## src/rtl/pc_redirect_ctrl_pkg.sv

```systemverilog
`default_nettype none
// ============================================================================
// Module  : pc_redirect_ctrl_pkg
// Brief   : Shared pipeline-control definitions for the PC redirect sequencer:
//           state encoding, flush-length bounds and flush-counter helper.
// Revision: 1.0 - initial release
// ============================================================================
package pc_redirect_ctrl_pkg;

    typedef enum logic [1:0] {
        ST_IDLE     = 2'd0,
        ST_REDIRECT = 2'd1,
        ST_DRAIN    = 2'd2
    } redir_state_e;

    localparam int c_FLUSH_CYCLES_MIN = 1;
    localparam int c_FLUSH_CYCLES_MAX = 15;
    localparam int c_FLUSH_CNT_W      = 4;

    // Down-count that holds at zero.
    function automatic logic [c_FLUSH_CNT_W-1:0] flush_cnt_dec(
        input logic [c_FLUSH_CNT_W-1:0] cnt
    );
        return (cnt == '0) ? '0 : cnt - 4'd1;
    endfunction

endpackage : pc_redirect_ctrl_pkg
`default_nettype wire

```

## src/rtl/pc_redirect_ctrl.sv

```systemverilog
`default_nettype none
// ============================================================================
// Module  : pc_redirect_ctrl
// Brief   : Turns an execute-stage taken decision into a held fetch redirect,
//           a multi-cycle IF/ID + ID/EX flush and a redirect statistics count.
// Revision: 1.0 - initial release
// ============================================================================
module pc_redirect_ctrl
    import pc_redirect_ctrl_pkg::*;
#(
    parameter int PC_WIDTH     = 32,
    parameter int FLUSH_CYCLES = 2,
    parameter int CNT_WIDTH    = 16
) (
    input  logic                 clk,
    input  logic                 rst,
    input  logic                 ex_valid,
    input  logic                 select_new_pc,
    input  logic [PC_WIDTH-1:0]  pc_target,
    input  logic                 stall_in,
    input  logic                 fetch_ready,
    output logic                 redirect_valid,
    output logic [PC_WIDTH-1:0]  redirect_pc,
    output logic                 flush_if_id,
    output logic                 flush_id_ex,
    output logic                 busy,
    output logic                 misaligned,
    output logic [CNT_WIDTH-1:0] redirect_count
);

    localparam int c_FLUSH_EFF =
        (FLUSH_CYCLES < c_FLUSH_CYCLES_MIN) ? c_FLUSH_CYCLES_MIN :
        (FLUSH_CYCLES > c_FLUSH_CYCLES_MAX) ? c_FLUSH_CYCLES_MAX : FLUSH_CYCLES;
    localparam logic [c_FLUSH_CNT_W-1:0] c_FLUSH_LOAD = c_FLUSH_CNT_W'(c_FLUSH_EFF - 1);
    localparam logic [CNT_WIDTH-1:0]     c_CNT_ONE    = {{(CNT_WIDTH-1){1'b0}}, 1'b1};

    redir_state_e               r_state;
    redir_state_e               w_state_nxt;
    logic [c_FLUSH_CNT_W-1:0]   r_flush_cnt;
    logic [c_FLUSH_CNT_W-1:0]   w_flush_cnt_nxt;
    logic [PC_WIDTH-1:0]        r_redirect_pc;
    logic                       r_misaligned;
    logic [CNT_WIDTH-1:0]       r_redirect_count;
    logic                       w_trigger;

    // Only sampled in IDLE: anything seen while flushing is wrong-path.
    assign w_trigger = (r_state == ST_IDLE) & ex_valid & select_new_pc & ~stall_in;

    always_comb begin
        w_state_nxt     = r_state;
        w_flush_cnt_nxt = r_flush_cnt;
        case (r_state)
            ST_IDLE: begin
                if (w_trigger) begin
                    w_state_nxt     = ST_REDIRECT;
                    w_flush_cnt_nxt = c_FLUSH_LOAD;
                end
            end
            ST_REDIRECT: begin
                w_flush_cnt_nxt = flush_cnt_dec(r_flush_cnt);
                if (fetch_ready) begin
                    w_state_nxt = (r_flush_cnt == '0) ? ST_IDLE : ST_DRAIN;
                end
            end
            ST_DRAIN: begin
                w_flush_cnt_nxt = flush_cnt_dec(r_flush_cnt);
                if (r_flush_cnt == '0) begin
                    w_state_nxt = ST_IDLE;
                end
            end
            default: begin
                w_state_nxt     = ST_IDLE;
                w_flush_cnt_nxt = '0;
            end
        endcase
    end

    always_ff @(posedge clk or posedge rst) begin
        if (rst) begin
            r_state          <= ST_IDLE;
            r_flush_cnt      <= '0;
            r_redirect_pc    <= '0;
            r_misaligned     <= 1'b0;
            r_redirect_count <= '0;
        end else begin
            r_state      <= w_state_nxt;
            r_flush_cnt  <= w_flush_cnt_nxt;
            r_misaligned <= w_trigger & (|pc_target[1:0]);
            if (w_trigger) begin
                r_redirect_pc    <= {pc_target[PC_WIDTH-1:2], 2'b00};
                r_redirect_count <= r_redirect_count + c_CNT_ONE;
            end
        end
    end

    assign redirect_valid = (r_state == ST_REDIRECT);
    assign flush_if_id    = (r_state != ST_IDLE);
    assign flush_id_ex    = (r_state != ST_IDLE);
    assign busy           = (r_state != ST_IDLE);
    assign misaligned     = r_misaligned;
    assign redirect_pc    = r_redirect_pc;
    assign redirect_count = r_redirect_count;

endmodule : pc_redirect_ctrl
`default_nettype wire

```

## config.mk

```make
export PLATFORM = asap7
export DESIGN_NAME = pc_redirect_ctrl
export DESIGN_NICKNAME = d
export VERILOG_FILES = /design/src/rtl/pc_redirect_ctrl_pkg.sv /design/src/rtl/pc_redirect_ctrl.sv
export SDC_FILE = /design/constraint.sdc
export NUM_CORES = 1
export LEC_CHECK = 0
export BUFFER_PORTS_ARGS = -buffer_cell BUFx2_ASAP7_75t_R
export CAP_MARGIN = 10
export CORE_ASPECT_RATIO = 1.75
export CORE_UTILIZATION = 25
export CORNER = BC
export DETAILED_ROUTE_END_ITERATION = 10
export GPL_ROUTABILITY_DRIVEN = 0
export SLEW_MARGIN = 0
export SYNTH_ARGS = -nofsm -noshare
export SYNTH_HDL_FRONTEND = slang
export SYNTH_SLANG_ARGS = --single-unit
```

## constraint.sdc

```tcl
# times in ps, capacitances in fF
create_clock -name clk -period 500 [get_ports clk]
set_clock_uncertainty 20 [all_clocks]
set_input_delay 100 -clock clk [delete_from_list [all_inputs] [get_ports clk]]
set_output_delay 100 -clock clk [all_outputs]
set_load 2 [all_outputs]
```

## asap7_excerpts/config.mk

```make
# Excerpt of asap7/config.mk
# A value set with ?= is a default, which the design's own settings replace.
export DONT_USE_CELLS          = *x1p*_ASAP7* *xp*_ASAP7*
export DONT_USE_CELLS          += SDF* ICG*
export MIN_ROUTING_LAYER       ?= M2
export MIN_CLK_ROUTING_LAYER   ?= M4
export MAX_ROUTING_LAYER       ?= M7
```

## asap7_excerpts/tech.lef

```lef
# Excerpt of asap7/lef/asap7_tech_1x_201209.lef
LAYER M1
  TYPE ROUTING ;
  DIRECTION VERTICAL ;
  PITCH 0.036 ;
  WIDTH 0.018 ;
END M1
LAYER M2
  TYPE ROUTING ;
  DIRECTION HORIZONTAL ;
  WIDTH 0.018 ;
  PITCH 0.045 0.036 ;
END M2
LAYER M3
  TYPE ROUTING ;
  DIRECTION VERTICAL ;
  PITCH 0.036 ;
  WIDTH 0.018 ;
END M3
LAYER M4
  TYPE ROUTING ;
  DIRECTION HORIZONTAL ;
  PITCH 0.048 ;
  WIDTH 0.024 ;
END M4
LAYER M5
  TYPE ROUTING ;
  DIRECTION VERTICAL ;
  PITCH 0.048 ;
  WIDTH 0.024 ;
END M5
LAYER M6
  TYPE ROUTING ;
  DIRECTION HORIZONTAL ;
  PITCH 0.064 ;
  WIDTH 0.032 ;
END M6
LAYER M7
  TYPE ROUTING ;
  DIRECTION VERTICAL ;
  PITCH 0.064 ;
  WIDTH 0.032 ;
  TYPE ROUTING ;
  DIRECTION VERTICAL ;
END M7
# Excerpt of asap7/lef/asap7sc7p5t_28_R_1x_220121a.lef
SITE asap7sc7p5t
  CLASS CORE ;
  SIZE 0.054 BY 0.270 ;
END asap7sc7p5t
```

## asap7_excerpts/setRC.tcl

```tcl
# Excerpt of asap7/setRC.tcl
# kohm/um and fF/um, for estimates until the routed wires are extracted.
set_layer_rc -layer M2 -resistance 4.62311E-02 -capacitance 1.84542E-01
set_layer_rc -layer M3 -resistance 3.63251E-02 -capacitance 1.53955E-01
set_layer_rc -layer M4 -resistance 2.03083E-02 -capacitance 1.89434E-01
set_layer_rc -layer M5 -resistance 1.93005E-02 -capacitance 1.71593E-01
set_layer_rc -layer M6 -resistance 1.18619E-02 -capacitance 1.76146E-01
set_layer_rc -layer M7 -resistance 1.25311E-02 -capacitance 1.47030E-01
set_wire_rc -signal -resistance 3.23151E-02 -capacitance 1.73323E-01
set_wire_rc -clock -resistance 5.13971E-02 -capacitance 1.44549E-01
```

## asap7_excerpts/cells.lib

```liberty
/* Parts of the Liberty data used for synthesis and timing (excerpt, values as in the source). It
   holds, for a selection of cell families, the type with the most total area after synthesis of the
   first run. Some cells of the worst setup path after layout of the first run are included. Some of
   that path's arcs have their delay table, with only the index points near the path's slews and
   loads. The other tables are samples, cut to their first index points. Units and nominal
   conditions, the same in each file, are given once. Everything else is left out. */
/* asap7/lib/NLDM/asap7sc7p5t_INVBUF_RVT_FF_nldm_220122.lib.gz */
library (asap7sc7p5t_INVBUF_RVT_FF_nldm_211120) {
  delay_model : table_lookup;
  capacitive_load_unit (1,ff);
  leakage_power_unit : "1pW";
  time_unit : "1ps";
  voltage_unit : "1V";
  input_threshold_pct_fall : 50;
  input_threshold_pct_rise : 50;
  nom_temperature : 0;
  nom_voltage : 0.77;
  output_threshold_pct_fall : 50;
  output_threshold_pct_rise : 50;
  slew_lower_threshold_pct_fall : 10;
  slew_lower_threshold_pct_rise : 10;
  slew_upper_threshold_pct_fall : 90;
  slew_upper_threshold_pct_rise : 90;
  operating_conditions (PVT_0P77V_0C) {
    process : 1;
    temperature : 0;
    voltage : 0.77;
  }
  lu_table_template (delay_template_7x7_x1) {
    variable_1 : input_net_transition;
    variable_2 : total_output_net_capacitance;
  }
  cell (BUFx2_ASAP7_75t_R) {
    area : 0.0729;
    pin (Y) {
      direction : output;
      function : "A";
      timing () {
        related_pin : "A";
        timing_sense : positive_unate;
        timing_type : combinational;
        cell_rise (delay_template_7x7_x1) {
          index_1 ("5, 10, 20");
          index_2 ("1.44, 2.88, 5.76");
          values ( \
            "12.833, 15.1458, 19.2469", \
            "14.375, 16.6819, 20.7855", \
            "17.1077, 19.4002, 23.4934" \
          );
        }
      }
    }
    pin (A) {
      direction : input;
      capacitance : 0.577042;
      rise_capacitance : 0.577042;
      fall_capacitance : 0.576706;
    }
  }
  cell (INVx1_ASAP7_75t_R) {
    area : 0.04374;
    leakage_power () {
      value : 32.6162;
    }
    pin (Y) {
      direction : output;
      function : "!A";
      timing () {
        related_pin : "A";
        timing_sense : negative_unate;
        timing_type : combinational;
        cell_rise (delay_template_7x7_x1) {
          index_1 ("20, 40, 80");
          index_2 ("23.04, 46.08");
          values ( \
            "68.7532, 129.057", \
            "76.0423, 136.01", \
            "89.9615, 149.886" \
          );
        }
        cell_fall (delay_template_7x7_x1) {
          index_1 ("5, 10");
          index_2 ("0.72, 1.44, 2.88, 5.76");
          values ( \
            "4.69356, 6.37879, 9.72935, 16.3992", \
            "5.91043, 7.93671, 11.3697, 17.9746" \
          );
        }
      }
    }
    pin (A) {
      direction : input;
      capacitance : 0.683716;
      rise_capacitance : 0.683678;
      fall_capacitance : 0.683716;
    }
  }
}
/* asap7/lib/NLDM/asap7sc7p5t_OA_RVT_FF_nldm_211120.lib.gz */
library (asap7sc7p5t_OA_RVT_FF_nldm_211120) {
  lu_table_template (delay_template_7x7_x1) {
    variable_1 : input_net_transition;
    variable_2 : total_output_net_capacitance;
  }
  cell (OA21x2_ASAP7_75t_R) {
    area : 0.10206;
    leakage_power () {
      value : 118.393;
    }
    pin (Y) {
      direction : output;
      function : "(A1 * B) + (A2 * B)";
      timing () {
        related_pin : "A2";
        timing_sense : positive_unate;
        timing_type : combinational;
        cell_rise (delay_template_7x7_x1) {
          index_1 ("40, 80, 160");
          index_2 ("1.44, 2.88");
          values ( \
            "23.0486, 25.6471", \
            "27.9889, 30.6304", \
            "34.1235, 36.9987" \
          );
        }
      }
    }
    pin (A1) {
      direction : input;
      capacitance : 0.618357;
      rise_capacitance : 0.61012;
      fall_capacitance : 0.618357;
    }
    pin (A2) {
      direction : input;
      capacitance : 0.64849;
      rise_capacitance : 0.64849;
      fall_capacitance : 0.648421;
    }
    pin (B) {
      direction : input;
      capacitance : 0.636321;
      rise_capacitance : 0.636321;
      fall_capacitance : 0.629252;
    }
  }
}
/* asap7/lib/NLDM/asap7sc7p5t_SIMPLE_RVT_FF_nldm_211120.lib.gz */
library (asap7sc7p5t_SIMPLE_RVT_FF_nldm_250407) {
  lu_table_template (delay_template_7x7) {
    variable_1 : input_net_transition;
    variable_2 : total_output_net_capacitance;
  }
  cell (OR2x2_ASAP7_75t_R) {
    area : 0.08748;
    cell_leakage_power : 106.799;
    leakage_power () {
      value : 106.799;
    }
    pin (Y) {
      direction : output;
      function : "(A) + (B)";
    }
    pin (A) {
      direction : input;
      capacitance : 0.574119;
      rise_capacitance : 0.561511;
      fall_capacitance : 0.574119;
    }
    pin (B) {
      direction : input;
      capacitance : 0.572042;
      rise_capacitance : 0.572042;
      fall_capacitance : 0.571471;
    }
  }
  cell (OR4x1_ASAP7_75t_R) {
    area : 0.10206;
    pin (Y) {
      direction : output;
      function : "(A) + (B) + (C) + (D)";
      timing () {
        related_pin : "C";
        timing_sense : positive_unate;
        timing_type : combinational;
        cell_fall (delay_template_7x7) {
          index_1 ("10, 20");
          index_2 ("0.72, 1.44, 2.88");
          values ( \
            "25.9044, 28.7735, 33.4832", \
            "27.6714, 30.5369, 35.2469" \
          );
        }
      }
    }
    pin (A) {
      direction : input;
      capacitance : 0.65693;
      rise_capacitance : 0.65693;
      fall_capacitance : 0.65538;
    }
    pin (B) {
      direction : input;
      capacitance : 0.613645;
      rise_capacitance : 0.602144;
      fall_capacitance : 0.613645;
    }
    pin (C) {
      direction : input;
      capacitance : 0.612334;
      rise_capacitance : 0.599666;
      fall_capacitance : 0.612334;
    }
    pin (D) {
      direction : input;
      capacitance : 0.630443;
      rise_capacitance : 0.61667;
      fall_capacitance : 0.630443;
    }
  }
}
/* asap7/lib/NLDM/asap7sc7p5t_SEQ_RVT_FF_nldm_220123.lib */
library (asap7sc7p5t_SEQ_RVT_FF_nldm_220123) {
  power_lut_template (passive_power_template_7x1) {
    variable_1 : input_transition_time;
  }
  cell (DFFASRHQNx1_ASAP7_75t_R) {
    area : 0.37908;
    leakage_power () {
      value : 190.671;
    }
    pin (QN) {
      direction : output;
      function : "IQN";
    }
    pin (CLK) {
      direction : input;
      capacitance : 0.503152;
      rise_capacitance : 0.503152;
      fall_capacitance : 0.502958;
      internal_power () {
        when : "(!D * !RESETN * !SETN * !QN)";
        rise_power (passive_power_template_7x1) {
          index_1 ("5, 10");
          values ( \
            "0.3345, 0.32966" \
          );
        }
      }
    }
    pin (D) {
      direction : input;
      capacitance : 0.623429;
      rise_capacitance : 0.623429;
      fall_capacitance : 0.620511;
    }
    pin (RESETN) {
      direction : input;
      capacitance : 0.802909;
      rise_capacitance : 0.802909;
      fall_capacitance : 0.800303;
    }
    pin (SETN) {
      direction : input;
      capacitance : 1.16446;
      rise_capacitance : 1.16211;
      fall_capacitance : 1.16446;
    }
    ff (IQN,IQNN) {
      clear : "!SETN";
      clocked_on : "CLK";
      next_state : "!D";
      preset : "!RESETN";
    }
  }
}
```

The excerpt's cells in the synthesized netlist of the first run
- cells by type (library cell ; count ; area (um^2)):
    DFFASRHQNx1 ; 53 ; 20.091
    OA21x2 ; 32 ; 3.266
    OR2x2 ; 32 ; 2.799
    INVx1 ; 56 ; 2.449
    OR4x1 ; 9 ; 0.919
    BUFx2 ; 11 ; 0.802
    other types (20) ; 49 ; 6.065
    total ; 242 ; 36.392

Worst setup path after layout of the first run, arc by arc
Loads are pin plus wire capacitance. Wire resistance can move a delay away from a plain table lookup.
- path type: input -> register
- arrival at the input port: 100.0 ps
- arcs (library cell ; pins ; edges ; wire delay to the input (ps) ; input transition (ps) ; load capacitance (fF) ; arc delay (ps)):
    BUFx2 ; A to Y ; rise to rise ; 0.0 ; 0.1 ; 2.08 ; 12.3
    INVx1 ; A to Y ; rise to fall ; 0.2 ; 9.5 ; 2.07 ; 9.2
    OR4x1 ; C to Y ; fall to fall ; 0.1 ; 12.7 ; 0.87 ; 26.9
    BUFx3 ; A to Y ; fall to fall ; 0.1 ; 10.6 ; 24.44 ; 30.1
    INVx1 ; A to Y ; fall to rise ; 4.5 ; 49.7 ; 24.32 ; 79.3
    OA21x2 ; A2 to Y ; rise to rise ; 9.8 ; 159.7 ; 0.76 ; 32.7
- arrival: 305.3 ps
- required time: 511.2 ps
- path slack: 205.9 ps

==> results of run 1 <==
[cells in the mapped netlist (all sizes together), types with 3 or more instances]
master	number
OR5	3
NAND2	3
OR2	32
XNOR2	15
OA21	32
OR4	10
INV	56
DFFASRHQN	53
OAI21	4
OR3	8
AND2	4
BUF	12
[layout make-up]
| class | instances | share of cell area (%) |
|---|---|---|
| Clock inverter | 1 | 0.179 |
| Tap cell | 116 | 6.93 |
| Clock buffer | 7 | 2.00 |
| Tie cell | 55 | 4.93 |
| Sequential cell | 53 | 41.2 |
| Inverter | 56 | 5.02 |
| Timing Repair Buffer | 90 | 13.5 |
| Multi-Input combinational cell | 119 | 26.3 |
[registers in the layout, summed over array words and instances (netlist names)]
name	flops
redirect_pc	30
redirect_count	16
r_flush_cnt	4
r_state	2
misaligned	1
[cell families (layout without fill, tap and decap cells)]
group	after synthesis	after routing	synth area share [%]
AO/OA/AOI/OAI	41	41	12.2
AND/OR/NAND/NOR	63	63	16.1
buffers and inverters	68	154	9.33
XOR/XNOR	15	15	6.89
other	2	55	0.240
flip-flops	53	53	55.2
[how the worst min path moves through the flow]
stage                                           from                         end  slack [ps]  cells after the start
after floorplan           r_flush_cnt[3]$_DFFE_PP0P_  r_flush_cnt[3]$_DFFE_PP0P_          19                      1
after global placement    r_flush_cnt[3]$_DFFE_PP0P_  r_flush_cnt[3]$_DFFE_PP0P_          20                      1
after detailed placement  r_flush_cnt[3]$_DFFE_PP0P_  r_flush_cnt[3]$_DFFE_PP0P_          20                      1
after CTS                 r_flush_cnt[3]$_DFFE_PP0P_  r_flush_cnt[3]$_DFFE_PP0P_          21                      1
after global routing      r_flush_cnt[3]$_DFFE_PP0P_  r_flush_cnt[3]$_DFFE_PP0P_          23                      1
final                     r_flush_cnt[3]$_DFFE_PP0P_  r_flush_cnt[3]$_DFFE_PP0P_          22                      1
[per-stage QoR]
| stage | cells | util (%) | total power [uW] |
|---|---|---|---|
| 2_1_floorplan | 295 | - | 464 |
| 3_5_place_dp | 489 | 33.6 | 551 |
| 4_1_cts | 497 | 34.3 | 655 |
| 6_report | 497 | 34.3 | 647 |
| 5_1_grt | 497 | 34.3 | 673 |
| 3_3_place_gp | 489 | 33.6 | 549 |
[cells in the final DEF (no fill, tap or decap), types with 4 or more instances in the layout]
master        n
XNOR2x2       8
DFFASRHQNx1  53
INVx1        56
OAI21x1       4
XNOR2x1       7
AND2x2        4
OA21x2       32
BUFx4         5
BUFx2        88
OR2x2        32
OR3x1         7
TIEHIx1      53
OR4x1         9
[where the power goes]
group,leakage [uW],switching (uW),internal (uW)
clock,0.000902,51.5,52.4
sequential,0.00621,30.6,233
combinational,0.0162,135,144
[routing by layer]
metal  track usage (%)  wire, um  vias to the layer above
M3                10.8       399                      116
M6                   0         0                        0
M2                8.01       221                     1309
M5                2.14        43                        0
M4                2.15        58                       49
M7                   0         0                        -
M1                   -         -                      948
==> qor.csv, run 1 <==
metric;value;unit
crit path buf inv count;4;
initial core utilization;25.6;%
filler cell count;744;
final worst slack;206;ps
critical path type;input pin to flip-flop;
CTS buffer count;5;
CP Launch Type;input pin;
TritonRoute pass-1 iters;2;
gr usage total;4.76;%
minimum clock period;294;ps
delay-heaviest family, CP;buffers and inverters;
Syn Area/Cell;0.150;um^2
grt total ovfl;0;
cell accounting for the most synthesized area;DFFASRHQNx1;
R2R depth;5;
HPWL after DPL;581;um
CTS clk-pin slew, worst paths;22;ps
Final period util;58.8;%
CP max FO;33;
VDD IR max;2.64;mV
CTS H-tree lvls;2;
Starting DRT DRC Count;36;
multi-input combinational cell area;12.8;um^2
Max-Cap Viols;0;
Placed Area;47.7;um^2
R2R Setup Slk;208;ps
number of setup buffers added after CTS;0;
Worst Max-Slew Pin Slew;160;ps
Synth Cell Area;36.4;um^2
synth warn;1;
crit path cell chain;BUFx2, INVx1, OR4x1, BUFx3, INVx1, OA21x2;
Max Freq;3400;MHz
Fin Setup TNS;0;ps
P&R area growth vs syn;34.1;%
CP max stage cell;INVx1;
Total Die Area;200;um^2
worst min-delay path class;flip-flop to flip-flop;
Final Hold Fails;0;
outcome;finished clean;
Max clock buf depth;2;
Synth Register Bits;53;
Critical R2R Capture;redirect_pc[17]$_DFFE_PP0P_;
Root Buffer;BUFx4;
critical path endpoint category;flip-flop;
Max Slew Vio Count;0;
power density cells;13300;nW/um^2
Synth top area share;55.2;%
diode count;0;
DR vias/cell;4.87;
largest net degree at the start of global routing;34;
Arrival @ worst endpoint;305;ps
boundary pin count;91;
first-pass GRT wire length;1.22;mm
crit-path max cell delay;79;ps
Die X-Extent;11.1;um
worst-skew pair later-pin latency;44;ps
leakage;0.0233;uW
critical path required time;511;ps
drt wl/cell;1.46;um
beginning of the critical path;ex_valid;
drt drc;0;
crit path to;redirect_pc[17]$_DFFE_PP0P_;
ys async rst share;100;%
Place WS;159;ps
Crit path depth;6;
Routed WL;724;um
Main synth FF type;DFFASRHQNx1;
Syn Inst Count;242;
share of layout cells above drive strength 1;47.0;%
Rows;58;
Vias;2422;
Setup violations, final;0;
Sequential cell area;20.1;um^2
Routed Antenna Nets;0;
Net count, final;418;
Clock Sinks;53;
post-cts sizing count;0;
ranking of synthesized cells by area;DFFASRHQNx1 55%, OA21x2 9.0%, OR2x2 7.7%;
CTS Hold Bufs;0;
sequential share of the synthesized area;55.2;%
vias in the first global route;2591;
Netlist cell types;26;
worst reg2reg startpoint;r_state[0]$_DFFE_PP0P_;
RSZ-0062 raised after global routing;false;
Chip Height;18.0;um
PortBufs;88;
core area;142;um^2
critical path's most frequent cell;INVx1;
Rel. slew slack;50.1;%
TritonCTS clock tree;done;
finished layout cell area;48.8;um^2
Min Hold Slack;21.6;ps
Note: power is estimated with default switching activity, not from simulation.
==> run 2, diff against run 1 <==
==> constraint.sdc (replaced) <==
# times in ps, capacitances in fF
create_clock -name clk -period 270 [get_ports clk]
set_clock_uncertainty 20 [all_clocks]
set_input_delay 54 -clock clk [delete_from_list [all_inputs] [get_ports clk]]
set_output_delay 54 -clock clk [all_outputs]
set_load 2 [all_outputs]
==> run 2 against run 1 <==
Effect of this change:
- total power increased by 80%
- clock power is 53% higher
- die area stayed put
- setup slack lost 170 ps
- final cell count up 1.0%
- critical path type is now flip-flop to flip-flop
==> qor.csv, run 2 (same netlist as run 1, synthesis figures left out) <==
metric;value;unit
outcome;finished clean;
Final Hold Fails;0;
CP max FO;15;
Max Freq;4300;MHz
crit-path max cell delay;60;ps
RSZ-0062 raised after global routing;false;
R2R Setup Slk;37;ps
worst min-delay path class;input pin to flip-flop;
TritonCTS clock tree;done;
first-pass GRT wire length;1.18;mm
Routed Antenna Nets;0;
crit path cell chain;NAND2x2, OR5x2, OR5x1, XNOR2x2;
Clock Sinks;53;
drt wl/cell;1.44;um
commonest non-fill, non-tap cell in the layout;BUFx2;
worst-skew pair later-pin latency;44;ps
Critical R2R Capture;redirect_count[10]$_DFFE_PP0P_;
critical path endpoint category;flip-flop;
Final period util;86.1;%
grt total ovfl;0;
gr usage total;4.56;%
diode count;0;
drt drc;0;
most frequent cells in the layout;91 x BUFx2, 56 x INVx1, 53 x DFFASRHQNx1, 53 x TIEHIx1;
HPWL after DPL;582;um
boundary pin count;91;
Setup violations, final;0;
Net count, final;423;
TritonRoute pass-1 iters;2;
CP max stage cell;DFFASRHQNx1;
Rel. slew slack;57.5;%
P&R area growth vs syn;34.6;%
R2R depth;4;
worst reg2reg startpoint;r_state[0]$_DFFE_PP0P_;
DR vias/cell;4.90;
share of layout cells above drive strength 1;47.7;%
power density cells;23900;nW/um^2
largest net degree at the start of global routing;54;
Starting DRT DRC Count;26;
Rows;58;
Root Buffer;BUFx4;
leakage;0.0234;uW
Total Die Area;200;um^2
VDD IR max;4.27;mV
CTS clk-pin slew, worst paths;22;ps
Routed WL;725;um
Max Slew Vio Count;0;
CP Launch Type;flip-flop;
Arrival @ worst endpoint;243;ps
vias in the first global route;2574;
PortBufs;88;
Chip Height;18.0;um
beginning of the critical path;r_state[0]$_DFFE_PP0P_;
finished layout cell area;49.0;um^2
core area;142;um^2
crit path to;redirect_count[10]$_DFFE_PP0P_;
Fin Setup TNS;0;ps
critical path type;flip-flop to flip-flop;
Placed Area;48.0;um^2
max FFs per register;30;
initial core utilization;25.6;%
CTS buffer count;5;
Vias;2461;
Die X-Extent;11.1;um
number of setup buffers added after CTS;0;
critical path required time;281;ps
CTS H-tree lvls;2;
Max-Cap Viols;0;
minimum clock period;233;ps
Max clock buf depth;2;
Worst Max-Slew Pin Slew;136;ps
run 2: cell count changes in the layout (fill, tap and decap cells not counted):
cell	previous run	this run
BUFx12	2	0
BUFx2	88	91
BUFx3	2	5
BUFx8	0	1
INVx3	0	1
INVx4	1	0
run 2: report_power, final:
group / switching [uW] / internal (uW) / leakage [uW]
sequential: 57.3 / 433 / 0.00621
combinational: 251 / 269 / 0.0166
clock: 90.5 / 68.1 / 0.000625
run 2: routing by layer:
layer  track usage (%)  wire (um)  up-vias
M7                   0          0        -
M6                   0          0        0
M5                2.18         45        0
M4                2.17         55       49
M3                9.96        383      116
M2                7.91        240     1336
M1                   -          -      960
run 2: worst min path at each step:
stage / from / end / slack (ps) / cells after the start
floorplan: r_flush_cnt[3]$_DFFE_PP0P_ / r_flush_cnt[3]$_DFFE_PP0P_ / 19 / 1
global placement: r_flush_cnt[3]$_DFFE_PP0P_ / r_flush_cnt[3]$_DFFE_PP0P_ / 20 / 1
detailed placement: r_flush_cnt[3]$_DFFE_PP0P_ / r_flush_cnt[3]$_DFFE_PP0P_ / 20 / 1
CTS: pc_target[1] / misaligned$_DFF_PP0_ / 0.6 / 2
global route: fetch_ready / r_state[0]$_DFFE_PP0P_ / 4 / 3
finish: fetch_ready / r_state[0]$_DFFE_PP0P_ / 6 / 3
run 2: final cells by class:
type | instances | area (um^2)
clock buffer | 7 | 0.758
sequential | 53 | 20.1
clock inverter | 1 | 0.0729
tie | 55 | 2.41
multi-input combinational | 119 | 12.8
fill | 712 | 93.1
tap | 116 | 3.38
timing repair buffer | 95 | 7.00
inverter | 56 | 2.45
run 2: repair_timing:
| action | 4_1_cts | 5_1_grt |
|---|---|---|
| hold buffers | 0 | 2 |
| gates resized for setup | 0 | 0 |
| hold endpoints to repair | 0 | 1 |
run 2: critical path, delay by kind of cell, from the launching register on:
family	cells	cell delay, ps
and+or+nand+nor	3	114
xor gates and xnor gates	1	22
DFF	1	60
run 2: metrics by stage:
| stage | cells | setup slack (ps) | utilization [%] | hold WS (ps) | total power (uW) |
|---|---|---|---|---|---|
| finish | 502 | 37.5 | 34.5 | 5.75 | 1170 |
| CTS | 500 | 35.1 | 34.4 | 0.551 | 1180 |
| detailed placement | 492 | 36.7 | 33.8 | 20.0 | 1020 |
| global placement | 492 | 38.9 | 33.8 | 20.0 | 1020 |
| floorplan | 295 | 58.0 | - | 18.5 | 859 |
| global route | 502 | 31.2 | 34.5 | 4.41 | 1210 |
==> run 3, diff against run 2 <==
--- a/config.mk
+++ b/config.mk
@@ -8,8 +8,10 @@
 export BUFFER_PORTS_ARGS = -buffer_cell BUFx2_ASAP7_75t_R
 export CAP_MARGIN = 10
 export CORE_ASPECT_RATIO = 1.75
+export CORE_MARGIN = 0.75
 export CORE_UTILIZATION = 25
 export CORNER = BC
+export CTS_CLUSTER_SIZE = 16
 export DETAILED_ROUTE_END_ITERATION = 10
 export GPL_ROUTABILITY_DRIVEN = 0
 export SLEW_MARGIN = 0
==> constraint.sdc (replaced) <==
# times in ps, capacitances in fF
create_clock -name clk -period 300 [get_ports clk]
set_clock_uncertainty 20 [all_clocks]
set_input_delay 60 -clock clk [delete_from_list [all_inputs] [get_ports clk]]
set_output_delay 60 -clock clk [all_outputs]
set_load 2 [all_outputs]
==> run 3 against run 2 <==
Effect of this change:
- register-to-register slack improved by 30 ps
- die area down 7.2%
- sequential cell count is the same
- routed wire length is 5.2% lower
- combinational power is 11% lower
- critical endpoint unchanged
- largest cell class unchanged
==> qor.csv, run 3 (same netlist as run 1, synthesis figures left out) <==
metric;value;unit
outcome;finished clean;
drt drc;0;
HPWL after DPL;536;um
minimum clock period;233;ps
CP Launch Type;flip-flop;
Final Util;34.4;%
Worst Max-Slew Pin Slew;109;ps
Final Hold Fails;0;
CP max FO;15;
routed wl M4;45;um
commonest non-fill, non-tap cell in the layout;BUFx2;
Routed Antenna Nets;0;
wire length on M2;239;um
PortBufs;88;
diode count;0;
Root Buffer;BUFx4;
M3 WL;363;um
P&R area growth vs syn;34.5;%
drt wl/cell;1.38;um
worst min-delay path class;input pin to flip-flop;
Vias;2496;
boundary pin count;91;
vias in the first global route;2582;
first-pass GRT wire length;1.13;mm
critical path required time;311;ps
most frequent cells in the layout;89 x BUFx2, 56 x INVx1, 53 x DFFASRHQNx1, 53 x TIEHIx1;
CTS Hold Bufs;0;
Arrival @ worst endpoint;244;ps
largest net degree at the start of global routing;38;
Max Freq;4300;MHz
Max clock buf depth;2;
Setup violations, final;0;
DR vias/cell;5.01;
Fin Setup TNS;0;ps
initial core utilization;25.6;%
share of layout cells above drive strength 1;47.1;%
worst-skew pair later-pin latency;43;ps
Routed WL;687;um
Chip Height;17.5;um
Rel. slew slack;66.0;%
TritonRoute pass-1 iters;3;
critical path endpoint category;flip-flop;
post-cts sizing count;0;
TritonCTS clock tree;done;
max FFs per register;30;
Net count, final;419;
Final period util;77.5;%
number of setup buffers added after CTS;0;
filler cell count;733;
Die X-Extent;10.6;um
grt total ovfl;0;
Total Die Area;185;um^2
gr usage total;4.77;%
Rows;58;
Starting DRT DRC Count;52;
leakage;0.0234;uW
CTS buffer count;5;
critical path type;flip-flop to flip-flop;
RSZ-0062 raised after global routing;false;
CTS clk-pin slew, worst paths;23;ps
Max-Cap Viols;0;
core area;142;um^2
CTS H-tree lvls;2;
Max Slew Vio Count;0;
power density cells;22000;nW/um^2
VDD IR max;4.14;mV
Clock Sinks;53;
run 3: cell count changes in the layout (fill, tap and decap cells not counted):
cell | before | now
BUFx12 | 0 | 2
INVx3 | 1 | 0
BUFx6f | 0 | 1
BUFx3 | 5 | 2
BUFx2 | 91 | 89
BUFx8 | 1 | 0
run 3: final timing paths:
check | startpoint | endpoint | slack (ps) | cells after the start
worst max-delay path | r_state[0]$_DFFE_PP0P_ | redirect_count[10]$_DFFE_PP0P_ | 67 | 4
worst min-delay path | pc_target[1] | misaligned$_DFF_PP0_ | 7 | 2
worst max register to register | r_state[0]$_DFFE_PP0P_ | redirect_count[10]$_DFFE_PP0P_ | 67 | 4
worst min register to register | r_flush_cnt[3]$_DFFE_PP0P_ | r_flush_cnt[3]$_DFFE_PP0P_ | 21 | 1
max in group asynchronous | rst | redirect_pc[6]$_DFFE_PP0P_ | 177 | 3
min in group asynchronous | rst | misaligned$_DFF_PP0_ | 16 | 2
run 3: routing by layer:
metal	track usage, %	part of all wire, %	up-vias
M1	-	-	950
M2	8.92	35	1364
M3	10.3	53	133
M4	1.65	6.6	49
M5	2.31	5.7	0
M6	0	0	0
M7	0	0	-
run 3: report_power, final:
part / total (uW) / switching, uW / leakage (uW) / internal, uW
combinational: 464 / 223 / 0.0163 / 241
sequential: 440 / 51.1 / 0.00621 / 389
clock: 172 / 82.2 / 0.000881 / 89.3
run 3: through the flow:
stage	total power [uW]	instance area [um^2]	std cells	hold slack, ps	setup slack (ps)
after global placement	914	47.9	490	20.9	62.9
after detailed placement	917	47.9	490	20.6	61.3
after floorplan	773	38.7	295	18.5	88.0
final	1080	48.9	498	6.61	67.5
after CTS	1090	48.9	498	6.45	66.5
after global routing	1120	48.9	498	5.54	60.2
run 3: final cells by class:
class	instances	area, um^2	area share (%)
clock buffer	8	1.05	2.15
inverter	56	2.45	5.01
multi-input combinational	119	12.8	26.2
sequential	53	20.1	41.1
tap	116	3.38	6.91
tie	55	2.41	4.92
timing repair buffer	91	6.74	13.8
run 3: worst max-delay path: stages, from the launching register on:
cell and delay, ps:
DFFASRHQNx1 61, NAND2x2 15, OR5x2 59, OR5x1 39, XNOR2x2 22
